## src/rtl/ext_pipe.sv

```systemverilog
// ext_pipe -- pipelined immediate / sub-word load-data extension unit.
//
// One decode stage (combinational), followed by STAGES register slots with
// valid/ready flow control. Each slot holds one valid bit and one data word.
// Ready is a purely combinational chain from out_ready back to in_ready.
// There is no skid buffer, so a full pipe with out_ready low stalls the input
// in the same cycle.
//
// Parameters:
//   DATA_W  data width (multiple of 16, >= 32)
//   IMM_W   immediate field width for modes 0-2 (< DATA_W)
//   STAGES  number of register slots, 1..4
//
// Ports:
//   clk        rising-edge clock
//   reset_n    async active-low reset; clears all valid bits and data
//   in_valid   request valid
//   in_ready   unit accepts a request this cycle
//   in_data    immediate (low IMM_W bits) or loaded word
//   in_mode    0 zext imm, 1 sext imm, 2 LUI, 3/4 zext/sext byte,
//              5/6 zext/sext halfword, 7 pass-through
//   in_off     byte offset for sub-word modes (halfword uses in_off[1])
//   out_valid  result valid
//   out_ready  consumer accepts the result
//   out_data   extended result
//   flush      (EXT_FLUSH_EN only) clears every valid bit and drops the
//              input offered in the same cycle
//
// Optional feature macro: EXT_FLUSH_EN

module ext_pipe_slot #(
  parameter int W = 32
) (
  input  logic         clk,
  input  logic         reset_n,
  input  logic         ld,
  input  logic         clr,
  input  logic         d_vld,
  input  logic [W-1:0] d_dat,
  output logic         q_vld,
  output logic [W-1:0] q_dat
);
  // A flush only squashes the valid bit; data stays as it was.
  always_ff @(posedge clk or negedge reset_n) begin
    if (!reset_n) begin
      q_vld <= 1'b0;
      q_dat <= '0;
    end else if (clr) begin
      q_vld <= 1'b0;
    end else if (ld) begin
      q_vld <= d_vld;
      q_dat <= d_dat;
    end
  end
endmodule

module ext_pipe #(
  parameter int DATA_W = 32,
  parameter int IMM_W  = 16,
  parameter int STAGES = 1
) (
  input  logic              clk,
  input  logic              reset_n,
  input  logic              in_valid,
  output logic              in_ready,
  input  logic [DATA_W-1:0] in_data,
  input  logic [2:0]        in_mode,
  input  logic [1:0]        in_off,
  output logic              out_valid,
  input  logic              out_ready,
  output logic [DATA_W-1:0] out_data
`ifdef EXT_FLUSH_EN
  ,
  input  logic              flush
`endif
);

  generate
    if (STAGES < 1 || STAGES > 4 || IMM_W >= DATA_W || IMM_W < 1 ||
        DATA_W < 32 || (DATA_W % 16) != 0) begin : g_bad_param
      $error("ext_pipe: illegal parameter combination");
    end
  endgenerate

  logic flush_i;
`ifdef EXT_FLUSH_EN
  assign flush_i = flush;
`else
  assign flush_i = 1'b0;
`endif

  // ---------------------------------------------------------------- decode
  logic [IMM_W-1:0]  imm;
  logic [7:0]        sub_b;
  logic [15:0]       sub_h;
  logic [DATA_W-1:0] dec;

  assign imm   = in_data[IMM_W-1:0];
  // Sub-word selects only ever reach into the low 32 bits of the word.
  assign sub_b = in_data[{in_off, 3'b000} +: 8];
  assign sub_h = in_data[{in_off[1], 4'b0000} +: 16];

  always_comb begin
    dec = '0;
    case (in_mode)
      3'd0:    dec = DATA_W'(imm);
      3'd1:    dec = DATA_W'($signed(imm));
      3'd2:    dec = {imm, {(DATA_W-IMM_W){1'b0}}};
      3'd3:    dec = DATA_W'(sub_b);
      3'd4:    dec = DATA_W'($signed(sub_b));
      3'd5:    dec = DATA_W'(sub_h);
      3'd6:    dec = DATA_W'($signed(sub_h));
      default: dec = in_data;
    endcase
  end

  // -------------------------------------------------------------- pipeline
  // Index 0 is the decode result; 1..STAGES are the register slots.
  logic [STAGES:0]             vld_pipe;
  logic [STAGES:0][DATA_W-1:0] dat_pipe;
  logic [STAGES+1:1]           rdy;

  assign vld_pipe[0] = in_valid;
  assign dat_pipe[0] = dec;

  // Slot k can take a new entry if it is empty or the slot above is moving.
  always_comb begin
    rdy           = '0;
    rdy[STAGES+1] = out_ready;
    for (int k = STAGES; k >= 1; k--) begin
      rdy[k] = !vld_pipe[k] || rdy[k+1];
    end
  end

  generate
    for (genvar k = 1; k <= STAGES; k++) begin : g_slot
      ext_pipe_slot #(.W(DATA_W)) u_slot (
        .clk     (clk),
        .reset_n (reset_n),
        .ld      (rdy[k]),
        .clr     (flush_i),
        .d_vld   (vld_pipe[k-1]),
        .d_dat   (dat_pipe[k-1]),
        .q_vld   (vld_pipe[k]),
        .q_dat   (dat_pipe[k])
      );
    end
  endgenerate

  // During a flush the offered input is dropped anyway, so advertise ready
  // to let the producer retire it.
  assign in_ready  = rdy[1] || flush_i;
  assign out_valid = vld_pipe[STAGES];
  assign out_data  = dat_pipe[STAGES];

endmodule

```

## config.mk

```make
export PLATFORM = ihp-sg13g2
export DESIGN_NAME = ext_pipe
export DESIGN_NICKNAME = d
export VERILOG_FILES = /design/src/rtl/ext_pipe.sv
export SDC_FILE = /design/constraint.sdc
export NUM_CORES = 1
export LEC_CHECK = 0
export BUFFER_PORTS_ARGS = -buffer_cell sg13g2_buf_2
export CORE_ASPECT_RATIO = 0.7
export CORE_MARGIN = 20
export CORE_UTILIZATION = 31
export DETAILED_ROUTE_END_ITERATION = 12
export PLACE_DENSITY = 0.5
export SETUP_SLACK_MARGIN = 0.15
export SYNTH_ARGS = -nofsm -noshare
export SYNTH_HDL_FRONTEND = slang
export SYNTH_SLANG_ARGS = --single-unit
```

## constraint.sdc

```tcl
create_clock -name clk -period 1.7 [get_ports clk]
set_input_delay 0.255 -clock clk [delete_from_list [all_inputs] [get_ports clk]]
set_output_delay 0.255 -clock clk [all_outputs]
set_load 0.03 [all_outputs]
```

==> results of run 1 <==
## worst paths after layout
check | cells after the start | slack, ns | endpoint
worst max-delay path | 7 | 0.48 | g_slot[1].u_slot.q_dat[3]$_DFFE_PN0P_
worst min-delay path | 2 | 0.19 | g_slot[1].u_slot.q_vld$_DFFE_PN0P_
worst max register to register | 4 | 0.53 | g_slot[1].u_slot.q_dat[30]$_DFFE_PN0P_
worst min register to register | 2 | 0.30 | g_slot[1].u_slot.q_dat[0]$_DFFE_PN0P_
max in group asynchronous | 3 | 0.97 | g_slot[1].u_slot.q_dat[20]$_DFFE_PN0P_
min in group asynchronous | 1 | 0.28 | g_slot[1].u_slot.q_dat[13]$_DFFE_PN0P_
## cell families after synthesis
kind of cell | count (synthesis) | share of synthesized area [%]
AOI/OAI and AO/OA | 90 | 25.86
xor gates and xnor gates | 1 | 0.3925
buffers and inverters | 56 | 10.16
DFF | 33 | 43.72
muxes | 2 | 1.521
and+or+nand+nor | 75 | 18.35
## registers in the layout, indices dropped and copies added, names as in the netlist
register / cells
g_slot.u_slot.q_vld: 1
g_slot.u_slot.q_dat: 32
## metrics by stage
stage	util [%]	instances	cell area, sq um
floorplan	-	257	3700
global placement	39.37	346	4453
detailed placement	39.37	346	4453
CTS	40.86	362	4621
global route	40.86	362	4621
finish	40.86	362	4621
## synth_stat cells, drive strengths merged
| cell | instances |
|---|---|
| nor2b | 8 |
| mux2 | 1 |
| a221oi | 9 |
| and2 | 10 |
| nand3b | 2 |
| buf | 21 |
| or2 | 1 |
| a21oi | 13 |
| inv | 35 |
| mux4 | 1 |
| nand3 | 8 |
| dfrbpq | 33 |
| a21o | 1 |
| a22oi | 49 |
| nor2 | 4 |
| nand2 | 9 |
| o21ai | 18 |
| xnor2 | 1 |
| and3 | 4 |
| nand2b | 27 |
| nor3 | 2 |
## power by group
group	switching [mW]	internal, mW	total, mW
sequential	0.0320	1.16	1.20
clock	0.220	0.207	0.427
combinational	0.298	0.176	0.474
total	0.551	1.55	2.10
## cell type report
| class | instances | area [sq um] | area share (%) |
|---|---|---|---|
| Multi-Input combinational cell | 168 | 1707 | 36.95 |
| Sequential cell | 33 | 1617 | 34.98 |
| Timing Repair Buffer | 110 | 938.0 | 20.30 |
| Inverter | 35 | 190.5 | 4.122 |
| Clock buffer | 9 | 130.6 | 2.827 |
| Clock inverter | 7 | 38.10 | 0.8245 |
## layer usage
layer   track usage [%]  vias to the layer above  part of all wire [%]  wire, um
Metal4                0                        0                   1.7       183
Metal2            13.64                     1012                    46      4829
Metal5                0                        -                     0         0
Metal3            12.23                       42                    53      5598
Metal1                -                     1134                     -         -
==> summary.md, run 1 <==
The flow ran to the end, and the final reports show no timing, DRC or antenna violations. The die is 170.6 um wide. For this run, the post-layout net count is 398. TritonCTS built the clock tree. Once detailed placement completed, the half-perimeter wirelength came to 8557 um. Summed over all cells, the static leakage comes to 436.3 nW. For the worst setup path, the data required time is 1.80 ns. Sorting the synthesized cells by area gives the leading types as sg13g2_dfrbpq_1 44%, sg13g2_a22oi_1 14%, sg13g2_nand2b_1 6.6%.

For this run, the detailed router's first-pass iteration total came to 4. For this block, the via count after detailed routing is 2188. Dividing the final minimum period by the clock period gives 71.85%. At the pin with the least slew margin, the transition time is 0.3777 ns. The synthesized net count is 298, and the achievable frequency is 0.8187 GHz. The buffer and inverter count on the worst path is 2, and the stage delay of the slowest cell on the critical path is 0.33 ns. The number of setup buffers added after CTS is 0.

The library cell contributing the largest single delay on the critical path is sg13g2_o21ai_1. The congestion estimate from routability-driven global placement came to 0.5175. Leading cell type in the layout, fill and taps excluded: sg13g2_buf_2. Hold is met by 0.1850 ns. Number of max-fanout violations in the final report: 0. The clock network latency to the later pin of the worst-skew pair was 0.23 ns. The path type of the worst min-delay path is in2reg. Headroom to the max-slew limit came out at 84.94%. Once the floorplan was initialized, standard cells occupied 32.71% of the core. Power comes to 2.097 mW.

The worst setup path is of the in2reg kind. At the placement stage, the worst setup path has a slack of 0.2618 ns. Setup repair after global routing left no endpoint under its margin. The largest net degree at the start of global routing was 9.

The share of the synthesized area in the top cell type is 43.72%, and the synthesized instance count is 257. Input and output buffers added on the ports amount to 74. I/O pin total: 75. Height of the chip: 131.4 um.

CTS placed an instance of sg13g2_buf_4 at the clock tree root. Once routing completed, OpenROAD measured the worst setup slack at 0.4785 ns. The critical path goes through buf_2, buf_1, nor2b_1, a21oi_1, o21ai_1, a221oi_1, a21oi_1. The accumulated negative setup slack is 0 ns, and the number of antenna violations at the first check in global routing is 0. The fraction of layout cells with a size suffix above 1 came out at 23.76%. Along the worst path, the maximum fanout reaches 8. The H-tree generated during clock tree synthesis spans 3 levels. The TritonCTS buffer count was 9.

After synthesis the netlist holds a flip-flop and latch count of 33. Counting distinct cell types in the post-synthesis netlist gives 24. The count of endpoints failing hold in the final timing report is 0.

The clock period could shrink to 1.222 ns. Across the placement rows, the number of tap cells is 0. The run gives 0 as the post-route DRC violation count.

The startpoint identified for the worst hold timing path is in_valid. Summing the sequential cell areas from Yosys gives 43.72% of the chip area. In this run the deepest clock path goes through 2 buffers. Cell occurring most often along the worst timing path: sg13g2_a21oi_1.

The first-pass GRT wire length came out at 16030 um. Power per standard cell area: 453.8 nW/um^2. The number of nets with antenna violations after detailed routing was 0. STA classifies the critical path startpoint as an input port. The total of hold buffers inserted after clock tree synthesis is 0. The tools report the number of max-capacitance violations reported as 0.

Dividing the detail-routed wire length by the instance count gives 29.31 um. The nature of the critical path endpoint is a flip-flop. Post-cts repair resize count: 0. After filler insertion, the fill cell instance count of the layout stands at 751. The repair_antennas step left the layout with diodes totalling 0. Setup violations remaining at the end of the flow were counted as 0.

The final count of pins violating max slew is 0. The most critical setup path has its startpoint at in_mode[2]. The logs give 3.994 mV for the worst vdd rail ir drop and 33 for the number of sinks driven by the clock tree. Number of warnings issued by yosys: 1. The tools report the number of DRC markers after the initial detailed-route iteration as 125. The die footprint was 22410 sq um. The logs give 23 for the floorplan row count and 6.449% for the total track usage. The per-instance average area after synthesis is 14.40 sq um. Cell family with the largest share of critical-path delay: compound AO/OA/AOI/OAI gates. The startpoint identified for the worst register-to-register timing path is g_slot[1].u_slot.q_vld$_DFFE_PN0P_. The tools report the number of global-route vias before repair as 2344. The library cells used most frequently in the layout, excluding fill and tap cells, are 77 x sg13g2_buf_2, 49 x sg13g2_a22oi_1, 42 x sg13g2_inv_1, 33 x sg13g2_dfrbpq_1, 33 x sg13g2_buf_1.

The netlist area before placement was 3700 sq um; the average vias per placed instance was 6.044. Relative to the synthesized area, the layout overhead comes to 24.91%. The synthesized design spends more area on one cell type than any other, namely sg13g2_dfrbpq_1. After detailed routing, the total wire length is 10610 um. After global routing the overflow that remains totals 0.

Clock-pin slew was measured on the worst setup and hold paths at 0.04 ns. The area of the placeable core is 11310 sq um. Worst-case clock skew: 0.007689 ns.

For the arrival time of data at the critical path endpoint, the log shows 1.32 ns.
No activity file was read; power rests on OpenSTA's default activity.
==> run 2: changes to the inputs <==
==> constraint.sdc (replaced) <==
create_clock -name clk -period 1.2 [get_ports clk]
set_input_delay 0.18 -clock clk [delete_from_list [all_inputs] [get_ports clk]]
set_output_delay 0.18 -clock clk [all_outputs]
set_load 0.03 [all_outputs]
==> run 2 against run 1 <==
Sequential share of layout area down 1.4 points; die area unchanged; clock skew decreased by 0.0028 ns; power rose by 43%; wire length grew 2.8%; global-route usage up 0.25 points; highest routed layer unchanged.
==> summary.md, run 2 (synthesized netlist as in run 1, its figures left out) <==
The run finished with clean final reports. The initial utilization of the core area, before any placement, comes to 32.71%. The largest net degree at the start of global routing is 9, and the area of the placeable core is 11310 sq um. The flip-flop count of the largest register after layout works out to 32. The count of endpoints failing hold in the final timing report is 0. In this run the most critical hold path is launched from in_valid. From synthesis to final layout, the design area changed by 30.11%. Setup violations remaining at the end of the flow were counted as 0. The accumulated negative setup slack came out at 0 ns. The total via count in the routed design is 2186, and the clock-pin transition on the worst setup and hold timing paths is 0.04 ns. In this run, placement finished with an instance count of 359. The arrival time of data at the critical path endpoint is 1.08 ns. The path type of the worst min-delay path was in2reg. The tools report the number of antenna violations at the first check in global routing as 0.

The total power draw is 2.990 mW. The fraction of layout cells with a size suffix above 1 is 26.60%. Input and output buffers added on the ports amount to 74. After global routing the overflow that remains totals 0. The final count of pins violating max slew was 0.

The number of clock buffers added by TritonCTS is 9. After detailed routing, the number of remaining DRC violations is 0. The worst setup path is captured at a flip-flop. After the first detailed-routing iteration, the DRC count stood at 118. The tools report the achievable frequency as 1.027 GHz. The library cells used most frequently in the layout, excluding fill and tap cells, are 85 x sg13g2_buf_2, 49 x sg13g2_a22oi_1, 42 x sg13g2_inv_1, 34 x sg13g2_buf_1, 33 x sg13g2_dfrbpq_1. Element type at the critical path start: an input port. The library cell used most frequently in the layout, excluding fill and tap cells, is sg13g2_buf_2.

Once detail routing completed, the nets flagged for antenna violations numbered 0. At the later pin of the worst-skew pair, clock insertion delay measures 0.23 ns. In this run the deepest clock path goes through 2 buffers.

The post-layout instance count excluding filler cells came out at 376. The number of levels in the clock H-tree came out at 3. The run gives 0.004937 ns as the worst-case clock skew. In this run the critical register-to-register path is captured at g_slot[1].u_slot.q_dat[20]$_DFFE_PN0P_.

Dividing the detail-routed via count by the number of cells gives 5.814. The run gives 0 as the number of max-capacitance violations reported. The register-to-register setup slack came out at 0.23 ns. The register with the most flip-flops is g_slot.u_slot.q_dat.

The worst vdd rail ir drop was 3.751 mV; the total of hold buffers inserted after clock tree synthesis was 0. In this run the power density over the cells is 621.1 nW/um^2. In this run the worst setup path begins at in_mode[2]. The tools report the cell at the root of the clock tree as sg13g2_buf_4. Measured along the y axis, the die boundary spans 131.4 um. The actual slew at the worst max-slew pin is 0.3736 ns, and the number of global-route vias before repair is 2507. The tightest hold path in the finished design has a slack of 0.1196 ns.

The path with the worst hold slack has its endpoint at g_slot[1].u_slot.q_vld$_DFFE_PN0P_. The worst hold path passes through 2 cells. During I/O placement, the number of pins put on the boundary was 75. The run gives 0.5308 as the weighted congestion reported at the end of routability-driven placement.

The final critical delay including setup and external delays was 0.9735 ns; the remaining max-slew budget at the tightest pin was 85.10%. The total track usage was 6.697%. Detailed placement ended at an HPWL of 8931 um. Setup repair after global routing left no endpoint under its margin.

The die covers 22410 sq um. For the worst flop-to-flop path, the logic depth is 6. The tools report the number of max-fanout violations in the final report as 0.

The maximum fanout encountered on the critical timing path was 7. For the worst setup path, the data required time is 1.30 ns. The pre-antenna-repair detailed-routing pass consisted of 4 iterations. Wires add up to 10910 um.

The startpoint identified for the worst register-to-register timing path is g_slot[1].u_slot.q_vld$_DFFE_PN0P_. After the last flow step, the layout net total stands at 412. The die is 170.6 um wide. The routed wirelength normalized by instance count works out to 29.02 um. The critical path in this run is classified as in2reg. CTS saw 33 sinks. The run gives 421.4 nW as the reported leakage power. The final cycle utilization of the critical path came out at 81.13%. The first-pass GRT wire length was 16470 um. The tap cell instance count is 0.

The largest registers in the layout are g_slot.u_slot.q_dat (32), g_slot.u_slot.q_vld (1). TritonCTS built the clock tree. The floorplan has 23 rows. The number of antenna diodes in the final layout is 0.
==> run 2: cell count changes in the layout (fill, tap and decap cells not counted) <==
cell	before	now
sg13g2_buf_2	77	85
sg13g2_buf_8	0	4
sg13g2_buf_1	33	34
sg13g2_buf_4	9	10
sg13g2_nor2b_1	8	7
sg13g2_nor2b_2	0	1
==> run 2: metrics by stage <==
stage / instance area, sq um / worst slack (ns) / utilization [%]
2_1_floorplan: 3756 / 0.1480 / -
3_3_place_gp: 4618 / 0.01147 / 40.83
3_5_place_dp: 4618 / 0.002025 / 40.83
4_1_cts: 4790 / 0.1723 / 42.36
5_1_grt: 4814 / 0.1552 / 42.56
6_report: 4814 / 0.2265 / 42.56
==> run 2: layer usage <==
metal / wire (um) / global-route usage [%]
Metal3: 5854 / 13.11
Metal5: 0 / 0
Metal2: 4930 / 13.64
Metal4: 126 / 0
==> run 2: worst max path at each step <==
stage,to,slack [ns],cells after the start
final,g_slot[1].u_slot.q_dat[4]$_DFFE_PN0P_,0.23,7
after global routing,g_slot[1].u_slot.q_dat[12]$_DFFE_PN0P_,0.16,6
after CTS,in_ready,0.17,3
after detailed placement,g_slot[1].u_slot.q_dat[18]$_DFFE_PN0P_,0.002,6
after global placement,g_slot[1].u_slot.q_dat[18]$_DFFE_PN0P_,0.01,6
after floorplan,g_slot[1].u_slot.q_dat[0]$_DFFE_PN0P_,0.15,6
==> run 2: worst max-delay path, cell delays in order <==
cell	delay, ns
sg13g2_buf_2	0.09
sg13g2_buf_2	0.11
sg13g2_nor2b_1	0.06
sg13g2_a22oi_1	0.30
sg13g2_o21ai_1	0.14
sg13g2_a221oi_1	0.14
sg13g2_a21oi_1	0.06
==> run 2: repair_timing <==
item,4_1_cts,5_1_grt
gates resized for setup,1,0
pin swaps,0,0
setup endpoints to repair,17,1
setup buffers,0,1
==> run 2: report_power, final <==
group          switching (mW)  internal, mW
Clock                   0.294         0.292
Sequential             0.0509          1.65
Combinational           0.428         0.275
Total                   0.773          2.22
==> run 2: area by class of cell <==
| type | instances | area (sq um) |
|---|---|---|
| inverter | 35 | 190.5 |
| timing repair buffer | 124 | 1127 |
| clock buffer | 9 | 130.6 |
| sequential | 33 | 1617 |
| multi-input combinational | 168 | 1711 |
| clock inverter | 7 | 38.10 |
| fill | 763 | 6496 |
==> run 3: changes to the inputs <==
--- a/config.mk
+++ b/config.mk
@@ -10,7 +10,7 @@
 export CORE_MARGIN = 20
 export CORE_UTILIZATION = 31
 export DETAILED_ROUTE_END_ITERATION = 12
-export PLACE_DENSITY = 0.5
+export PLACE_DENSITY = 0.52
 export SETUP_SLACK_MARGIN = 0.15
 export SYNTH_ARGS = -nofsm -noshare
 export SYNTH_HDL_FRONTEND = slang
==> constraint.sdc (replaced) <==
create_clock -name clk -period 0.8 [get_ports clk]
set_input_delay 0.12 -clock clk [delete_from_list [all_inputs] [get_ports clk]]
set_output_delay 0.12 -clock clk [all_outputs]
set_load 0.03 [all_outputs]
==> run 3 against run 2 <==
The flow now finishes with violations (setup timing); wire length increased by 1.7%; clock power increased by 47%; highest routed layer unchanged; first-iteration DRC count shrank 14%; sequential share of layout area down 5.3 points; largest cell class is now non-clock buffers.
==> summary.md, run 3 (synthesized netlist as in run 1, its figures left out) <==
The register-to-register setup slack was -0.18 ns; the post-DP HPWL was 9014 um. The run gives 450 as the number of nets in the final layout. Setup repair after global routing could not meet its margin everywhere. The final critical delay including setup and external delays works out to 0.9784 ns. The maximum clock path buffer count is 2. The run gives 0 as the post-route DRC violation count.

Input and output buffers added on the ports amount to 74. The total via count in the routed design was 2305; the achievable frequency was 1.022 GHz. The height of the chip was 131.4 um.

Leading cell type in the layout, fill and taps excluded: sg13g2_buf_2. The count of endpoints failing hold in the final timing report is 0. The starting utilization of the core area is 32.71%.

TritonCTS built the clock tree. Measured along the x axis, the die boundary spans 170.6 um. Once detail routing completed, the nets flagged for antenna violations numbered 0. The flow ran to the end, but the final reports show violations. Cells fill 52.17% of the core in the end. The weighted congestion reported at the end of routability-driven placement came out at 0.5347. Following the worst setup path forward leads to its endpoint at g_slot[1].u_slot.q_dat[21]$_DFFE_PN0P_. The run gives 23 as the floorplan row count. The power per standard cell area is 852.1 nW/um^2, and the maximum fanout encountered on the critical timing path is 8.

The synthesis-to-finish area growth was 59.49%. The logs give 0.005388 ns for the worst-case clock skew and 52.7% for the sequential share of power. Classification of the worst setup path: reg2reg. The routed design uses 5724 um of Metal3 wire.

After detailed routing, the average wire length per cell comes to 26.80 um. The run gives 9 as the largest net degree at the start of global routing. The largest registers in the layout are g_slot.u_slot.q_dat (32), g_slot.u_slot.q_vld (1). The logs give 91.13% for the remaining max-slew budget at the tightest pin and 22.42 mV for the worst vdd rail ir drop.

The startpoint identified for the worst register-to-register timing path is g_slot[1].u_slot.q_vld$_DFFE_PN0P_. The average vias per placed instance came out at 5.568. The worst-case setup margin in the final layout was -0.1784 ns; the remaining global-route overflow was 0. In this run the number of H-tree levels came out at 3.

The analysis attributes to cell leakage a power of 387.1 nW. The tools report the final count of pins violating max slew as 0. Number of max-fanout violations in the final report: 0. The register with the most flip-flops in the layout has 32 of them. For the clock network latency to the later pin of the worst-skew pair, the log shows 0.22 ns. In this run the worst setup path begins at g_slot[1].u_slot.q_vld$_DFFE_PN0P_. Prior to clock tree synthesis, the placed netlist has a worst setup slack of -0.3035 ns. The tree built by TritonCTS fans out to 33 sinks. The TritonCTS buffer count was 9; the share of total power in combinational logic was 30.2%. For the switching power total, the log shows 1.225 mW.

More flip-flops sit in one register than any other, and that register is g_slot.u_slot.q_dat. The final layout contains routed wiring with a total length of 11100 um. The first detailed-routing pass took 4 iterations. The total track usage was 6.666%; the worst-case hold slack was 0.05325 ns. After clock tree synthesis, the clock-pin slew on the worst setup and hold paths is 0.04 ns.

For this block, the initial DRC count from the detailed router was 102. Final cycle utilization of the critical path: 122.3%. Of the cells placed in the final design, the portion with a size suffix greater than 1 is 38.16%. For the pin with the worst max-slew slack, the measured transition is 0.2223 ns.

Capture instance of the worst register-to-register path: g_slot[1].u_slot.q_dat[21]$_DFFE_PN0P_. The run gives 11310 sq um as the area of the placeable core. The logs give 2477 for the number of global-route vias before repair and 0 for the number of antenna repair diodes. The tools report the cell at the root of the clock tree as sg13g2_buf_4.

The run gives 4812 sq um as the total cell area at the placement stage. The I/O pin total came out at 75. The flow inserted 0 tap cells. Number of antenna violations at the first check in global routing: 0. The die covers 22410 sq um. Per report_power, the clock group accounts for 17.1% of the total. The tool flagged a number of max-cap violations equal to 0.

Summing internal, switching and leakage power gives 5.028 mW. The worst setup path is captured at a flip-flop. Measured in cells, the most critical reg-to-reg path has a length of 7. In the detailed route, the total length drawn on Metal4 is 85 um. The tools report the required time reported for the critical path endpoint as 0.90 ns.

The tightest min-delay check is of the in2reg type. Counting the fill cells in the layout gives 669. After routing the design area is 5900 sq um. The run gives 16630 um as the first-pass GRT wire length. STA puts the critical path data arrival time at 1.07 ns.

After detailed routing, the wire length on Metal2 is 5285 um. The final reports fail on setup timing. Leaving out fill and tap cells, the most frequent cells in the layout are 66 x sg13g2_buf_2, 49 x sg13g2_a22oi_1, 49 x sg13g2_buf_1, 41 x sg13g2_inv_1, 41 x sg13g2_buf_8. In this run switching power makes up 24.36% of total power. The tools report the internal power as 3.803 mW. The final count of negative-setup-slack endpoints was 33. STA classifies the critical path startpoint as a flip-flop.
run 3: changes by cell type in the layout (fill, tap and decap cells not counted), moves of 2 or more:
| cell | change |
|---|---|
| sg13g2_buf_2 | -19 |
| sg13g2_buf_8 | +37 |
| sg13g2_a21oi_1 | -2 |
| sg13g2_dfrbpq_2 | +29 |
| sg13g2_a21oi_2 | +2 |
| sg13g2_buf_1 | +15 |
| sg13g2_buf_16 | +4 |
| sg13g2_dfrbpq_1 | -29 |
run 3: layout make-up:
class                      instances  area [sq um]  share of cell area [%]
clock buffer                       9         130.6                   2.214
clock inverter                     7         38.10                  0.6458
timing repair buffer             162          2132                   36.13
multi-input combinational        168          1727                   29.27
inverter                          35         203.2                   3.444
sequential                        33          1669                   28.29
run 3: timing repair:
item | CTS | global route
setup buffers | 5 | 16
hold buffers | 0 | 0
gates resized for setup | 109 | 18
endpoints found under the setup margin | 67 | 67
pin swaps | 3 | 2
run 3: power by group through the flow:
stage	Clock, mW	Combinational (mW)	Sequential, mW
3_3_place_gp	0	1.09	2.57
4_1_cts	0.891	1.47	2.64
3_5_place_dp	0	1.09	2.58
5_1_grt	0.952	1.62	2.67
6_report	0.861	1.52	2.65
2_1_floorplan	0	0.456	2.77
run 3: layer usage:
layer / global-route usage [%] / share of wire, % / up-vias
Metal4: 0 / 0.77 / 0
Metal5: 0 / 0 / -
Metal2: 13.97 / 48 / 1046
Metal1: - / - / 1238
Metal3: 12.75 / 52 / 21
run 3: worst min path at each step:
stage	start	end	slack, ns	depth (start not counted)
floorplan	reset_n	g_slot[1].u_slot.q_dat[0]$_DFFE_PN0P_	0.22	0
global placement	in_valid	g_slot[1].u_slot.q_vld$_DFFE_PN0P_	0.28	2
detailed placement	in_valid	g_slot[1].u_slot.q_vld$_DFFE_PN0P_	0.28	2
CTS	in_valid	g_slot[1].u_slot.q_vld$_DFFE_PN0P_	0.04	2
global route	in_valid	g_slot[1].u_slot.q_vld$_DFFE_PN0P_	0.03	2
finish	in_valid	g_slot[1].u_slot.q_vld$_DFFE_PN0P_	0.05	2
run 3: worst max-delay path: stages, from the launching register on:
cell and delay (ns):
sg13g2_dfrbpq_2 0.19, sg13g2_nor2b_1 0.07, sg13g2_buf_2 0.09, sg13g2_buf_2 0.09, sg13g2_a21oi_2 0.06, sg13g2_and3_2 0.19
sg13g2_buf_8 0.11, sg13g2_a22oi_1 0.06
run 3: stage by stage:
stage	TNS, ns	instances
floorplan	-3.429	257
global placement	-7.651	377
detailed placement	-7.899	377
CTS	-4.679	398
global route	-6.032	414
finish	-4.175	414
